File: src/rtl/muldiv_unit.sv
// muldiv_unit: iterative multiply/divide unit owning the architectural HI/LO
// register pair. MULT/MULTU/DIV/DIVU run one bit per clock (WIDTH edges in
// CALC plus one FIX edge); MTHI/MTLO complete in a single idle cycle.
// WIDTH must be even and >= 4; CNT_W must satisfy 2**CNT_W > WIDTH.
module muldiv_unit #(
  parameter int WIDTH = 32,
  parameter int CNT_W = 6
) (
  input  logic             clk,
  input  logic             rst,
  input  logic             start,
  input  logic [2:0]       op,
  input  logic [WIDTH-1:0] a,
  input  logic [WIDTH-1:0] b,
  output logic             busy,
  output logic             done,
  output logic             dz,
  output logic [WIDTH-1:0] hi,
  output logic [WIDTH-1:0] lo
);

  typedef enum logic [1:0] {
    S_IDLE = 2'd0,
    S_CALC = 2'd1,
    S_FIX  = 2'd2
  } state_t;

  localparam logic [2:0] OP_MTHI = 3'b100;
  localparam logic [2:0] OP_MTLO = 3'b101;

  // FSM state
  state_t r_state;
  state_t w_state_nxt;

  // Latched operation context
  logic [CNT_W-1:0]   r_cnt;
  logic               r_is_div;    // 1 = divide, 0 = multiply
  logic               r_neg_q;     // product / quotient must be negated
  logic               r_neg_r;     // remainder must be negated (dividend < 0)
  logic               r_dz_pend;   // divide by zero detected at accept
  logic [WIDTH-1:0]   r_a_raw;     // raw dividend, returned in HI on div-by-zero
  logic [WIDTH-1:0]   r_opnd;      // |multiplicand| or |divisor|
  // Multiply: {partial product, remaining multiplier bits}.
  // Divide:   {remainder, dividend bits shifting into the quotient}.
  logic [2*WIDTH-1:0] r_acc;

  // Control decode
  logic w_load;       // accept a mul/div start
  logic w_mthi;       // accept MTHI
  logic w_mtlo;       // accept MTLO
  logic w_calc;       // iteration edge
  logic w_fix;        // result write-back edge

  // Operand preparation
  logic             w_signed;
  logic             w_op_div;
  logic             w_a_neg;
  logic             w_b_neg;
  logic [WIDTH-1:0] w_abs_a;
  logic [WIDTH-1:0] w_abs_b;

  // Iteration datapath
  logic [WIDTH:0]     w_add;
  logic [2*WIDTH-1:0] w_mul_nxt;
  logic [WIDTH:0]     w_rem_sh;
  logic [WIDTH-1:0]   w_diff;
  logic               w_ge;
  logic [2*WIDTH-1:0] w_div_nxt;

  // Result correction
  logic [2*WIDTH-1:0] w_prod_fix;
  logic [WIDTH-1:0]   w_quo_fix;
  logic [WIDTH-1:0]   w_rem_fix;

  // State register
  always_ff @(posedge clk or negedge rst) begin
    if (!rst) r_state <= S_IDLE;
    else      r_state <= w_state_nxt;
  end

  // Next-state logic
  always_comb begin
    // NOTE: every always_comb output gets a default first so no path leaves it unassigned, which would infer a latch.
    w_state_nxt = r_state;
    case (r_state)
      S_IDLE:  if (start && !op[2]) w_state_nxt = S_CALC;
      S_CALC:  if (r_cnt == '0)     w_state_nxt = S_FIX;
      S_FIX:   w_state_nxt = S_IDLE;
      default: w_state_nxt = S_IDLE;
    endcase
  end

  // FSM outputs: busy and per-edge datapath enables
  always_comb begin
    busy   = 1'b0;
    w_load = 1'b0;
    w_mthi = 1'b0;
    w_mtlo = 1'b0;
    w_calc = 1'b0;
    w_fix  = 1'b0;
    case (r_state)
      S_IDLE: begin
        w_load = start && !op[2];
        w_mthi = start && (op == OP_MTHI);
        w_mtlo = start && (op == OP_MTLO);
      end
      S_CALC: begin
        busy   = 1'b1;
        w_calc = 1'b1;
      end
      S_FIX: begin
        busy  = 1'b1;
        w_fix = 1'b1;
      end
      default: busy = 1'b0;
    endcase
  end

  // Operand sign handling: op[0]=0 selects the signed variants
  always_comb begin
    w_signed = ~op[0];
    w_op_div = op[1];
    w_a_neg  = w_signed & a[WIDTH-1];
    w_b_neg  = w_signed & b[WIDTH-1];
    w_abs_a  = w_a_neg ? -a : a;
    w_abs_b  = w_b_neg ? -b : b;
  end

  // One iteration of shift-add multiply and restoring divide
  always_comb begin
    // Multiply: add multiplicand into the upper half when the current
    // multiplier bit is set, then shift the whole register right.
    w_add     = {1'b0, r_acc[2*WIDTH-1:WIDTH]} + (r_acc[0] ? {1'b0, r_opnd} : '0);
    w_mul_nxt = {w_add, r_acc[WIDTH-1:1]};
    // Divide: shift the next dividend bit into the remainder; subtract the
    // divisor when it fits. The remainder stays below the divisor, so the
    // difference always fits in WIDTH bits.
    w_rem_sh  = {r_acc[2*WIDTH-1:WIDTH], r_acc[WIDTH-1]};
    w_ge      = (w_rem_sh >= {1'b0, r_opnd});
    w_diff    = w_rem_sh[WIDTH-1:0] - r_opnd;
    w_div_nxt = {(w_ge ? w_diff : w_rem_sh[WIDTH-1:0]), r_acc[WIDTH-2:0], w_ge};
  end

  // Sign correction of the magnitude results. The most-negative / -1 case
  // needs no special handling: the magnitude quotient 2**(WIDTH-1) is left
  // un-negated (both operands negative) and reads back as the most-negative
  // value with a zero remainder.
  always_comb begin
    w_prod_fix = r_neg_q ? -r_acc : r_acc;
    w_quo_fix  = r_neg_q ? -r_acc[WIDTH-1:0] : r_acc[WIDTH-1:0];
    w_rem_fix  = r_neg_r ? -r_acc[2*WIDTH-1:WIDTH] : r_acc[2*WIDTH-1:WIDTH];
  end

  // Operation context and iteration registers
  always_ff @(posedge clk or negedge rst) begin
    if (!rst) begin
      r_cnt     <= '0;
      r_is_div  <= 1'b0;
      r_neg_q   <= 1'b0;
      r_neg_r   <= 1'b0;
      r_dz_pend <= 1'b0;
      r_a_raw   <= '0;
      r_opnd    <= '0;
      r_acc     <= '0;
    end else if (w_load) begin
      // NOTE: sequential state uses non-blocking assignments so every register samples pre-edge values.
      r_cnt     <= CNT_W'(WIDTH - 1);
      r_is_div  <= w_op_div;
      r_neg_q   <= w_a_neg ^ w_b_neg;
      r_neg_r   <= w_a_neg;
      r_dz_pend <= w_op_div && (b == '0);
      r_a_raw   <= a;
      r_opnd    <= w_op_div ? w_abs_b : w_abs_a;
      r_acc     <= {{WIDTH{1'b0}}, (w_op_div ? w_abs_a : w_abs_b)};
    end else if (w_calc) begin
      r_cnt <= r_cnt - CNT_W'(1);
      r_acc <= r_is_div ? w_div_nxt : w_mul_nxt;
    end
  end

  // Architectural HI/LO, done pulse and divide-by-zero flag
  always_ff @(posedge clk or negedge rst) begin
    if (!rst) begin
      hi   <= '0;
      lo   <= '0;
      done <= 1'b0;
      dz   <= 1'b0;
    end else begin
      done <= w_fix;
      if (w_load || w_mthi || w_mtlo) dz <= 1'b0;
      if (w_mthi) hi <= a;
      if (w_mtlo) lo <= a;
      if (w_fix) begin
        if (!r_is_div) begin
          hi <= w_prod_fix[2*WIDTH-1:WIDTH];
          lo <= w_prod_fix[WIDTH-1:0];
        end else if (r_dz_pend) begin
          hi <= r_a_raw;
          lo <= '1;
          dz <= 1'b1;
        end else begin
          hi <= w_rem_fix;
          lo <= w_quo_fix;
        end
      end
    end
  end

endmodule

File: config.mk
export PLATFORM = asap7
export DESIGN_NAME = muldiv_unit
export DESIGN_NICKNAME = d
export VERILOG_FILES = /design/src/rtl/muldiv_unit.sv
export SDC_FILE = /design/constraint.sdc
export NUM_CORES = 1
export LEC_CHECK = 0
export BUFFER_PORTS_ARGS = -buffer_cell BUFx3_ASAP7_75t_R
export CORE_MARGIN = 1
export CORE_UTILIZATION = 48
export CORNER = WC
export CTS_CLUSTER_DIAMETER = 50
export DETAILED_ROUTE_END_ITERATION = 6
export MAX_ROUTING_LAYER = M5
export PLACE_DENSITY_LB_ADDON = 0.08
export SLEW_MARGIN = 20
export SYNTH_ARGS = -nofsm -noshare
export SYNTH_HDL_FRONTEND = slang
export SYNTH_SLANG_ARGS = --single-unit
File: constraint.sdc
# times in ps, capacitances in fF
create_clock -name clk -period 1045 [get_ports clk]
set_clock_uncertainty 15 [all_clocks]
set_input_delay 104.5 -clock clk [delete_from_list [all_inputs] [get_ports clk]]
set_output_delay 104.5 -clock clk [all_outputs]
set_load 1 [all_outputs]
**Word-level counts from Yosys, hierarchy flattened**

Cells that the tools add are included.

- Reductions and logical operators: 15
- Add/subtract/negate cells: 8
- Bitwise gates (word level): 4
- Order comparisons: 1
- Multiplexer cells: 35
- Equal/unequal tests: 6

Operators with widths:

| operator | count |
|---|---|
| 32-bit two-way mux | 16 |
| 64-bit two-way mux | 4 |
| 32-bit negation | 4 |
| 64-bit negation | 1 |
| 32-bit by 32-bit adder with 33-bit output | 1 |
| 33-bit by 32-bit >= comparator with 1-bit output | 1 |
| 32-bit zero test | 1 |
| 32-bit subtractor | 1 |
| 6-bit two-way mux | 2 |
| 1-bit two-way mux | 10 |
| 3-bit == test, second input constant | 2 |
| 6-bit zero test | 1 |
| 2-bit nonzero test | 3 |
| 6-bit by 1-bit subtractor with 6-bit output, second input constant | 1 |
| 1-bit logical AND | 4 |
| 2-bit two-way mux | 2 |
| 2-bit inequality test, second input constant | 2 |
| 2-bit one-hot mux with 2 select lines | 1 |
| 1-bit AND | 2 |
| 2-bit by 1-bit == test with 1-bit output, second input constant | 1 |
| 2-bit == test, second input constant | 1 |
| 2-bit zero test | 1 |
| 1-bit logical OR | 2 |
| 2-bit AND reduction | 1 |
| other kinds (4) | 4 |

- Flip-flop bits (word level): 206
- Input port bits: 70

**Longest topological paths before layout**

Gate-level depths: netlist (run 1).

- Word-level depth: 9
- Depth in mapped cells: 18

**Worst setup path before layout (run 1)**

OpenSTA, ideal clock, no wires.

- Kind: register to register
- Start point: register r_acc[0]
- End point: register r_acc[59]
- Data required time: 1016.2 ps
- Buffers on the path: 5
- Path slack: 99.2 ps
- Data arrival time: 917.0 ps
- Cell stages (with the launch flop): 18
- Cells stage by stage: DFFASRHQNx1 BUFx2 BUFx2 BUFx2 BUFx2 BUFx2 OR2x2 FAx1 INVx1 OR4x1 OA21x2 AO211x2 AO32x1 OA21x2 OA21x2 OA22x2 XNOR2x2 AO222x2

- Word-level cells in the longest chain between the ends: 5

Ends and longest elaborated chain:

| item | line | source |
|---|---|---|
| start: declaration | 45 | `logic [2*WIDTH-1:0] r_acc;` |
| start signal: assignment | 174 | `r_acc <= {{WIDTH{1'b0}}, (w_op_div ? w_abs_a : w_abs_b)};` |
| start signal: assignment | 177 | `r_acc <= r_is_div ? w_div_nxt : w_mul_nxt;` |
| 32-bit two-way mux | 133 | `w_add = {1'b0, r_acc[2*WIDTH-1:WIDTH]} + (r_acc[0] ? {1'b0, r_opnd} : '0);` |
| 32-bit by 32-bit adder with 33-bit output | 133 |  |
| 64-bit two-way mux | 177 |  |
| 64-bit two-way mux | 175 | `end else if (w_calc) begin` |
| 64-bit two-way mux | 165 | `end else if (w_load) begin` |

No other way between the ends. The select of a mux whose other input is x is not followed.
A chain may end at the register's enable or synchronous reset.

**Worst setup path in the final report (run 1)**

- Start point: register r_opnd[2]
- End point: register r_acc[61]

- Word-level cells in the longest chain between the ends: 5
- Elaborated cells on any way between the ends: 8
- Classes of those cells: 2 x add/sub; 1 x order compare; 5 x mux

Ends and longest elaborated chain:

| item | line | source |
|---|---|---|
| start: declaration | 42 | `logic [WIDTH-1:0] r_opnd;` |
| start signal: assignment | 173 | `r_opnd <= w_op_div ? w_abs_b : w_abs_a;` |
| 32-bit two-way mux (tied with other cells) | 133 |  |
| 32-bit by 32-bit adder with 33-bit output or 32-bit two-way mux (tied branches) | 133, 141 |  |
| 64-bit two-way mux (*) | 177 |  |
| 64-bit two-way mux (*) | 175 |  |
| 64-bit two-way mux (*) | 165 |  |

Every way passes the cells marked *; elsewhere a longest branch is shown, timed or not. The select of a mux whose other input is x is not followed.

==> results.json, run 1 <==
{
  "htree_levels": 1,
  "use_m3_pct": 31.01,
  "ios": 137,
  "endpoint_kind": "register",
  "grtUsageTotal_pct": 19.71,
  "use_m2_pct": 36.11,
  "cts_root_buf": "BUFx8",
  "io_buffers": 136,
  "core.rowCount": 94,
  "max_slew_margin_pct": 18.31,
  "drt-wirelength-per-cell_um": 3.316,
  "rsz0062_at_grt": "no",
  "finalMaxSlewViolations": 0,
  "drive_gt1_share_pct": 40.85,
  "final_cell_mix": "268 x AO21x1, 249 x XNOR2x2, 206 x DFFASRHQNx1, 206 x TIEHIx1, 192 x AND2x2",
  "synth-seq-area-share_pct": 24.76,
  "yosysTopAreaCell": "DFFASRHQNx1",
  "p_per_area_nw_per_um2": 6788,
  "ant_nets": 0,
  "grt-busiest-layer": "M2",
  "fill_cells": 3624,
  "outcome": "completed",
  "insertion_delay_ps": 126,
  "multiInputGateArea_um2": 213.3,
  "setup_viol": 0,
  "clkTransAtPathRegs_ps": 21,
  "synthFlopType": "DFFASRHQNx1",
  "cts.hold.buffers_added": 1,
  "hold_violations": 0,
  "routed_wl_um": 9987,
  "synth_top_area_share_pct": 24.76,
  "drc_errors": 0,
  "cts_setup_buffers": 0,
  "p_leak_uw": 3.511,
  "ys_ff_latch": 206,
  "wl_m2_um": 3612,
  "grt_overflow": 0,
  "cts_buffer_depth": 3,
  "syn_area_um2": 315.4,
  "worstSetupPathType": "reg2reg",
  "hold_depth": 2,
  "syn2layout_area_growth_pct": 7.942,
  "cts_buffers": 16,
  "critPathMaxFanout": 27,
  "first_pass_iters": 4,
  "clock_sinks": 206,
  "diodes": 0,
  "drv_cap": 0,
  "vias_per_cell": 8.727,
  "cp.arrival_ps": 996,
  "grt_pass1_wl_um": 14150,
  "worst_ep_required_time_ps": 1120,
  "fin_crit_ps": 921.5,
  "rrSetupSlack_ps": 124,
  "dr.first_iter.drc_count": 820,
  "reg2regPathDepth": 10,
  "fmax_mhz": 1085,
  "max_slew.worst_pin.slew_ps": 261.4,
  "gr-usage-m4_pct": 4.211,
  "r2r_start": "r_opnd[2]$_DFFE_PN0P_",
  "vias": 26285,
  "peakVddDrop_v": 0.002229,
  "fin_total_pwr_uw": 2311,
  "synth.area.top_cells": "DFFASRHQNx1 25%, XNOR2x2 13%, AO21x1 7.4%, AND2x2 5.3%, BUFx2 4.7%",
  "ys_types": 48,
  "start_util_pct": 48.55,
  "grt_pass1_vias": 22363,
  "final.period_utilization_pct": 88.18,
  "r2r-end": "r_acc[61]$_DFFE_PN0P_",
  "synthArstFlopShare_pct": 100.0,
  "min_from": "a[25]",
  "cts.repair.resized": 0,
  "synth_warnings": 1,
  "nets": 2838,
  "tns_ps": 0,
  "die_w_um": 27.63,
  "core_um2": 649.6,
  "hold_path_end": "r_a_raw[25]$_DFFE_PN0P_",
  "place.gp.congestion": 0.6948,
  "critPathLaunchType": "register",
  "die_area_um2": 763.6,
  "hp-class": "in2reg",
  "postSynthAreaPerCell_um2": 0.1240,
  "cts_tree": "built",
  "dr_wl_m4_um": 1284,
  "syn_inst": 2543,
  "final_common_cell": "AO21x1",
  "die_height_um": 27.63,
  "grt_max_degree": 83,
  "wl_m3_um": 4867,
  "seq_area_um2": 78.09,
  "place_hpwl_um": 7536
}
Yosys cell counts, types with 4 or more instances:
| library cell | count |
|---|---|
| NOR2x1 | 113 |
| AO21x1 | 268 |
| AO31x2 | 4 |
| AO32x1 | 44 |
| OA211x2 | 110 |
| XOR2x2 | 31 |
| BUFx3 | 5 |
| OA31x2 | 7 |
| XNOR2x2 | 249 |
| NAND2x1 | 144 |
| AND3x1 | 90 |
| OR5x1 | 12 |
| AND2x2 | 192 |
| BUFx2 | 203 |
| OA21x2 | 142 |
| OR3x1 | 92 |
| AOI211x1 | 17 |
| AO222x2 | 7 |
| MAJx2 | 43 |
| AND4x1 | 42 |
| OA222x2 | 5 |
| AO221x1 | 33 |
| OAI21x1 | 35 |
| OA22x2 | 12 |
| INVx1 | 183 |
| AOI21x1 | 88 |
| DFFASRHQNx1 | 206 |
| OR4x1 | 23 |
| AO22x1 | 9 |
| OR2x2 | 78 |
| AND5x1 | 14 |
| AOI22x1 | 10 |
| OAI22x1 | 5 |
final cells by class:
| class | instances | share of cell area, % |
|---|---|---|
| Clock inverter | 3 | 0.1542 |
| Clock buffer | 25 | 1.790 |
| Sequential cell | 206 | 22.94 |
| Tie cell | 206 | 2.647 |
| Tap cell | 236 | 2.021 |
| Timing Repair Buffer | 213 | 5.409 |
| Multi-Input combinational cell | 1939 | 62.65 |
| Inverter | 184 | 2.390 |
state kept, by name (all words and copies together), names as in the netlist, 2 cells and up:
name and cells:
r_acc 64, lo 32, r_a_raw 32, hi 32, r_opnd 32, r_state 2
r_cnt 6
layer usage:
layer	share of wire, %	up-vias
M7	0	-
M6	0	0
M5	2.2	0
M4	13	180
M3	49	2138
M2	36	14869
M1	-	9098
through the flow:
step | worst slack, ps | std cells | area [um2] | util (%) | hold WS [ps]
global route | 84.92 | 3012 | 340.5 | 52.41 | 2.806
finish | 123.5 | 3012 | 340.5 | 52.41 | 8.561
global placement | 166.2 | 2978 | 333.1 | 51.27 | 68.86
floorplan | 99.21 | 2748 | 324.4 | - | 61.25
detailed placement | 140.5 | 2978 | 333.1 | 51.27 | 69.40
CTS | 136.3 | 3007 | 339.8 | 52.30 | 1.601
critical path, cell delays in order (launching register included):
cell and delay, ps:
DFFASRHQNx1 141, INVx1 63, OA211x2 66, AOI221x1 42, AO21x1 65, AOI211x1 76, AOI211x1 117, NOR2x2 140
OR4x1 80, AO32x1 50, AOI21x1 20
worst max path at each step:
stage	startpoint	to	slack [ps]
after floorplan	r_acc[0]$_DFFE_PN0P_	r_acc[59]$_DFFE_PN0P_	99
after global placement	r_opnd[2]$_DFFE_PN0P_	r_acc[61]$_DFFE_PN0P_	166
after detailed placement	r_opnd[2]$_DFFE_PN0P_	r_acc[61]$_DFFE_PN0P_	140
after CTS	r_opnd[2]$_DFFE_PN0P_	r_acc[61]$_DFFE_PN0P_	136
after global routing	r_opnd[2]$_DFFE_PN0P_	r_acc[50]$_DFFE_PN0P_	85
final	r_opnd[2]$_DFFE_PN0P_	r_acc[61]$_DFFE_PN0P_	124
logic make-up after synthesis:
kind of cell               Yosys count  synth area share, %
AOI/OAI and AO/OA                  802                28.20
xor gates and xnor gates           281                14.29
adders and majority gates           45                1.918
buffers and inverters              397                7.600
DFF                                206                24.76
other                                1              0.01387
and+or+nand+nor                    811                23.22
power breakdown:
group          internal, uW  switching, uW
logic                   913            781
registers               323            121
clock network          95.4           74.4
total                  1330            976
No activity file was read; power rests on OpenSTA's default activity.
==> inputs of run 2 (changes only) <==
- CORE_MARGIN: 1 -> 0.5
- GPL_TIMING_DRIVEN: not set -> 0
==> run 2 against run 1 <==
Net effect: utilization is 1.7 points higher; sequential power decreased by 10%; worst setup slack got worse by 65 ps; critical path depth grew 5; clock power hardly changed; clock-buffer cell count decreased by 3; largest power group unchanged; highest routed layer unchanged.
==> results.json, run 2 (synthesis results as in run 1) <==
{
  "outcome": "completed",
  "cts_buffers": 16,
  "cts_root_buf": "BUFx8",
  "fin_total_pwr_uw": 2397,
  "nets": 2973,
  "drt-wirelength-per-cell_um": 3.607,
  "fmax_mhz": 1014,
  "endpoint_kind": "register",
  "grt_max_degree": 55,
  "place.gp.congestion": 0.7362,
  "core.rowCount": 94,
  "rsz0062_at_grt": "no",
  "syn2layout_area_growth_pct": 11.19,
  "p_per_area_nw_per_um2": 6836,
  "grt_pass1_vias": 23313,
  "wl_m3_um": 5397,
  "drc_errors": 0,
  "max_slew.worst_pin.slew_ps": 184.4,
  "worst_ep_required_time_ps": 1146,
  "critPathBufInv": 4,
  "grt_pass1_wl_um": 15580,
  "insertion_delay_ps": 128,
  "cp_top_family": "compound AO/OA/AOI/OAI gates",
  "tns_ps": 0,
  "io_buffers": 129,
  "cts_buffer_depth": 3,
  "core_um2": 648.3,
  "final_common_cell": "AO21x1",
  "grt_overflow": 0,
  "drv_cap": 0,
  "die_w_um": 26.63,
  "setup_viol": 0,
  "fin_crit_ps": 986.0,
  "peakVddDrop_v": 0.002344,
  "hp-class": "in2reg",
  "vias": 27969,
  "path_cells": "BUFx2, BUFx2, BUFx3, OR2x2, FAx1, INVx1, OR4x1, OA21x2, AO211x2, AO32x1, OA21x2, OA21x2, OA22x2, XNOR2x2, AO222x2",
  "cp.arrival_ps": 1087,
  "final.period_utilization_pct": 94.36,
  "slowest_delay_ps": 104,
  "diodes": 0,
  "die_height_um": 26.63,
  "clock_sinks": 206,
  "path_common_cell": "OA21x2",
  "grtUsageTotal_pct": 24.22,
  "final_cell_mix": "268 x AO21x1, 249 x XNOR2x2, 207 x BUFx2, 206 x DFFASRHQNx1, 206 x TIEHIx1",
  "timing.hold.ws_ps": 3.543,
  "hold_violations": 0,
  "critPathLaunchType": "register",
  "largest_reg_flops": 64,
  "drive_gt1_share_pct": 43.49,
  "ant_nets": 0,
  "die_area_um2": 709.4,
  "dr_wl_m4_um": 1910,
  "critPathMaxFanout": 28,
  "vias_per_cell": 8.888,
  "first_pass_iters": 4,
  "place_hpwl_um": 9021,
  "finalMaxSlewViolations": 0,
  "routed_wl_um": 11350,
  "critPathSlowestCell": "DFFASRHQNx1",
  "worstSetupPathType": "reg2reg",
  "wl_m2_um": 3777,
  "postLayoutCoreUtil_pct": 54.10,
  "max_slew_margin_pct": 42.38,
  "cts_tree": "built",
  "htree_levels": 1,
  "regMostFlops": "r_acc",
  "p_leak_uw": 3.679,
  "clkTransAtPathRegs_ps": 23,
  "ios": 137,
  "start_util_pct": 48.66,
  "dr.first_iter.drc_count": 698
}
run 2: cell types whose count changed in the layout (fill, tap and decap cells not counted), moves of 3 or more:
cell | before | now
BUFx5 | 6 | 0
BUFx24 | 0 | 3
BUFx10 | 5 | 1
BUFx2 | 65 | 207
INVx1 | 180 | 183
BUFx3 | 139 | 134
run 2: routing by layer:
| layer | up-vias | track usage (%) | share of wire, % |
|---|---|---|---|
| M6 | 0 | - | 0 |
| M1 | 9368 | - | - |
| M5 | 0 | 2.713 | 2.3 |
| M7 | - | - | 0 |
| M2 | 15612 | 42.88 | 33 |
| M4 | 289 | 8.026 | 17 |
| M3 | 2700 | 37.45 | 48 |
run 2: path summary, 6_finish.rpt:
path,startpoint,endpoint,slack (ps),depth (start not counted)
min in group asynchronous,rst,lo[29]$_DFFE_PN0P_,14,3
max reg2reg,r_acc[0]$_DFFE_PN0P_,r_acc[59]$_DFFE_PN0P_,59,15
max,r_acc[0]$_DFFE_PN0P_,r_acc[59]$_DFFE_PN0P_,59,15
min reg2reg,lo[2]$_DFFE_PN0P_,lo[2]$_DFFE_PN0P_,69,1
max in group asynchronous,rst,r_acc[53]$_DFFE_PN0P_,810,5
min,a[21],r_a_raw[21]$_DFFE_PN0P_,4,2
run 2: layout make-up:
type	count	area [um2]
Buffer	211	15.78
Multi-Input combinational cell	1939	213.3
Tie cell	206	9.010
Clock inverter	6	0.7582
Tap cell	236	6.882
Clock buffer	22	5.715
Timing Repair Buffer	137	13.11
Inverter	184	8.063
Fill cell	3718	297.5
Sequential cell	206	78.09
run 2: worst register-to-register path: stages (launching register included):
cell and delay [ps]:
DFFASRHQNx1 104, BUFx2 68, BUFx2 75, BUFx3 95
OR2x2 62, FAx1 76, INVx1 42, OR4x1 63
OA21x2 31, AO211x2 40, AO32x1 61, OA21x2 50
OA21x2 45, OA22x2 43, XNOR2x2 41, AO222x2 64
run 2: power by group:
group          switching (uW)  total (uW)  internal (uW)  leakage (uW)
clock                    76.5         168           91.4         0.131
combinational             887        1830            940          3.03
sequential               76.2         399            323         0.519
total                    1040        2400           1350          3.68
run 2: per-stage QoR:
| stage | cell area, um2 | instances | setup slack (ps) |
|---|---|---|---|
| finish | 350.7 | 3147 | 58.99 |
| global route | 350.7 | 3147 | 46.23 |
| CTS | 350.7 | 3147 | 4.058 |
| detailed placement | 344.0 | 3116 | -72.34 |
| global placement | 342.5 | 3113 | -69.47 |
| floorplan | 324.4 | 2748 | 99.21 |
run 2: timing repair:
| item | 4_1_cts | 5_1_grt |
|---|---|---|
| hold endpoints to repair | 55 | 1 |
| setup buffers | 1 | 0 |
| hold buffers | 3 | 1 |
| resized for setup | 0 | 1 |
| setup endpoints to repair | 12 | 8 |
==> inputs of run 3 (changes only) <==
- clock period: 1045 -> 950 ps (I/O delays scaled with it)
==> run 3 against run 2 <==
Net effect: non-clock buffer count grew 12; clock-buffer cell count did not move; critical path depth stayed put; utilization rose by 0.16 points; critical path type unchanged.
==> results.json, run 3 (synthesis results as in run 1) <==
{
  "dr.first_iter.drc_count": 795,
  "fin_crit_ps": 931.7,
  "path_common_cell": "OA21x2",
  "grt_pass1_vias": 23348,
  "dr_wl_m4_um": 1873,
  "drt-wirelength-per-cell_um": 3.595,
  "grt_max_degree": 56,
  "grt_pass1_wl_um": 15590,
  "cts_buffers": 16,
  "ant_nets": 0,
  "min_from": "a[13]",
  "insertion_delay_ps": 127,
  "core_um2": 648.3,
  "vias": 28000,
  "setup_viol": 0,
  "fmax_mhz": 1073,
  "die_area_um2": 709.4,
  "diodes": 0,
  "endpoint_kind": "register",
  "final_common_cell": "AO21x1",
  "cts_root_buf": "BUFx8",
  "fill_cells": 3713,
  "outcome": "completed",
  "hold_path_end": "r_a_raw[13]$_DFFE_PN0P_",
  "final.period_utilization_pct": 98.07,
  "clock_sinks": 206,
  "max_slew.worst_pin.slew_ps": 180.0,
  "worstSetupPathType": "reg2reg",
  "die_w_um": 26.63,
  "max_slew_margin_pct": 43.75,
  "reg2regPathDepth": 15,
  "htree_levels": 1,
  "layout_setup_ws_ps": 18.31,
  "hold_violations": 0,
  "core.rowCount": 94,
  "worst_ep_required_time_ps": 1051,
  "grtUsageTotal_pct": 24.22,
  "regMostFlops": "r_acc",
  "routed_wl_um": 11360,
  "drc_errors": 0,
  "cts_tree": "built",
  "hold_depth": 2,
  "grt_overflow": 0,
  "io_buffers": 129,
  "p_leak_uw": 3.696,
  "nets": 2985,
  "largest_reg_flops": 64,
  "r2r-end": "r_acc[59]$_DFFE_PN0P_",
  "wl_m3_um": 5407,
  "critPathMaxFanout": 28,
  "place_hpwl_um": 9021,
  "vias_per_cell": 8.864,
  "slowest_delay_ps": 104,
  "fin_total_pwr_uw": 2640,
  "die_height_um": 26.63,
  "critPathSlowestCell": "DFFASRHQNx1",
  "path_cells": "BUFx2, BUFx3, BUFx6f, OR2x2, FAx1, INVx1, OR4x1, OA21x2, AO211x2, AO32x1, OA21x2, OA21x2, OA22x2, XNOR2x2, AO222x2",
  "first_pass_iters": 4,
  "clkTransAtPathRegs_ps": 22,
  "cp_top_family": "compound AO/OA/AOI/OAI gates",
  "place.gp.congestion": 0.7362,
  "rsz0062_at_grt": "no",
  "tns_ps": 0,
  "start_util_pct": 48.66,
  "cts_buffer_depth": 3,
  "critPathLaunchType": "register",
  "r2r_start": "r_acc[0]$_DFFE_PN0P_",
  "critPathBufInv": 4,
  "rrSetupSlack_ps": 18,
  "ios": 137,
  "syn2layout_area_growth_pct": 11.52,
  "final_cell_mix": "268 x AO21x1, 249 x XNOR2x2, 217 x BUFx2, 206 x DFFASRHQNx1, 206 x TIEHIx1",
  "cp.arrival_ps": 1033,
  "peakVddDrop_v": 0.002574,
  "drv_cap": 0,
  "hp-class": "in2reg",
  "wl_m2_um": 3824,
  "p_per_area_nw_per_um2": 7506,
  "finalMaxSlewViolations": 0,
  "drive_gt1_share_pct": 43.72,
  "pre_cts_slack_ps": -167.3
}
run 3: worst max-delay path by stage:
stage,from,endpoint,cells after the start
2_1_floorplan,r_acc[0]$_DFFE_PN0P_,r_acc[59]$_DFFE_PN0P_,17
3_3_place_gp,r_acc[0]$_DFFE_PN0P_,r_acc[59]$_DFFE_PN0P_,17
3_5_place_dp,r_acc[0]$_DFFE_PN0P_,r_acc[59]$_DFFE_PN0P_,17
4_1_cts,r_acc[0]$_DFFE_PN0P_,r_acc[59]$_DFFE_PN0P_,15
5_1_grt,r_acc[0]$_DFFE_PN0P_,r_acc[49]$_DFFE_PN0P_,16
6_report,r_acc[0]$_DFFE_PN0P_,r_acc[59]$_DFFE_PN0P_,15
run 3: layout make-up:
type | count | area (um2) | area share [%]
Buffer | 211 | 15.85 | 4.506
Clock buffer | 22 | 5.715 | 1.625
Clock inverter | 6 | 0.7582 | 0.2155
Inverter | 184 | 8.063 | 2.292
Multi-Input combinational cell | 1939 | 213.3 | 60.64
Sequential cell | 206 | 78.09 | 22.20
Tap cell | 236 | 6.882 | 1.956
Tie cell | 206 | 9.010 | 2.562
Timing Repair Buffer | 149 | 14.08 | 4.004
run 3: per-stage QoR:
step	area (um2)	instances	hold WS [ps]	util (%)
2_1_floorplan	324.4	2748	51.75	-
3_3_place_gp	342.5	3113	68.60	52.84
3_5_place_dp	344.0	3116	69.36	53.07
4_1_cts	351.5	3156	0.6883	54.22
5_1_grt	351.8	3159	0.04853	54.26
6_report	351.8	3159	2.664	54.26
run 3: where the power goes:
| group | total (uW) | internal, uW | leakage (uW) | switching [uW] |
|---|---|---|---|---|
| logic | 2020 | 1040 | 3.05 | 977 |
| clock network | 185 | 100 | 0.131 | 84.3 |
| registers | 440 | 355 | 0.519 | 84.1 |
run 3: what timing repair did:
action	CTS	global route
setup buffers	1	1
pin swaps	0	1
endpoints found under the hold margin	67	2
setup endpoints to repair	15	9
cloned	0	0
hold buffers	13	2
run 3: metal layers:
layer | up-vias | part of all wire [%] | global-route usage, %
M7 | - | 0 | -
M6 | 0 | 0 | -
M5 | 0 | 2.2 | 2.685
M4 | 296 | 16 | 7.982
M3 | 2726 | 48 | 37.42
M2 | 15586 | 34 | 42.97
M1 | 9392 | - | -
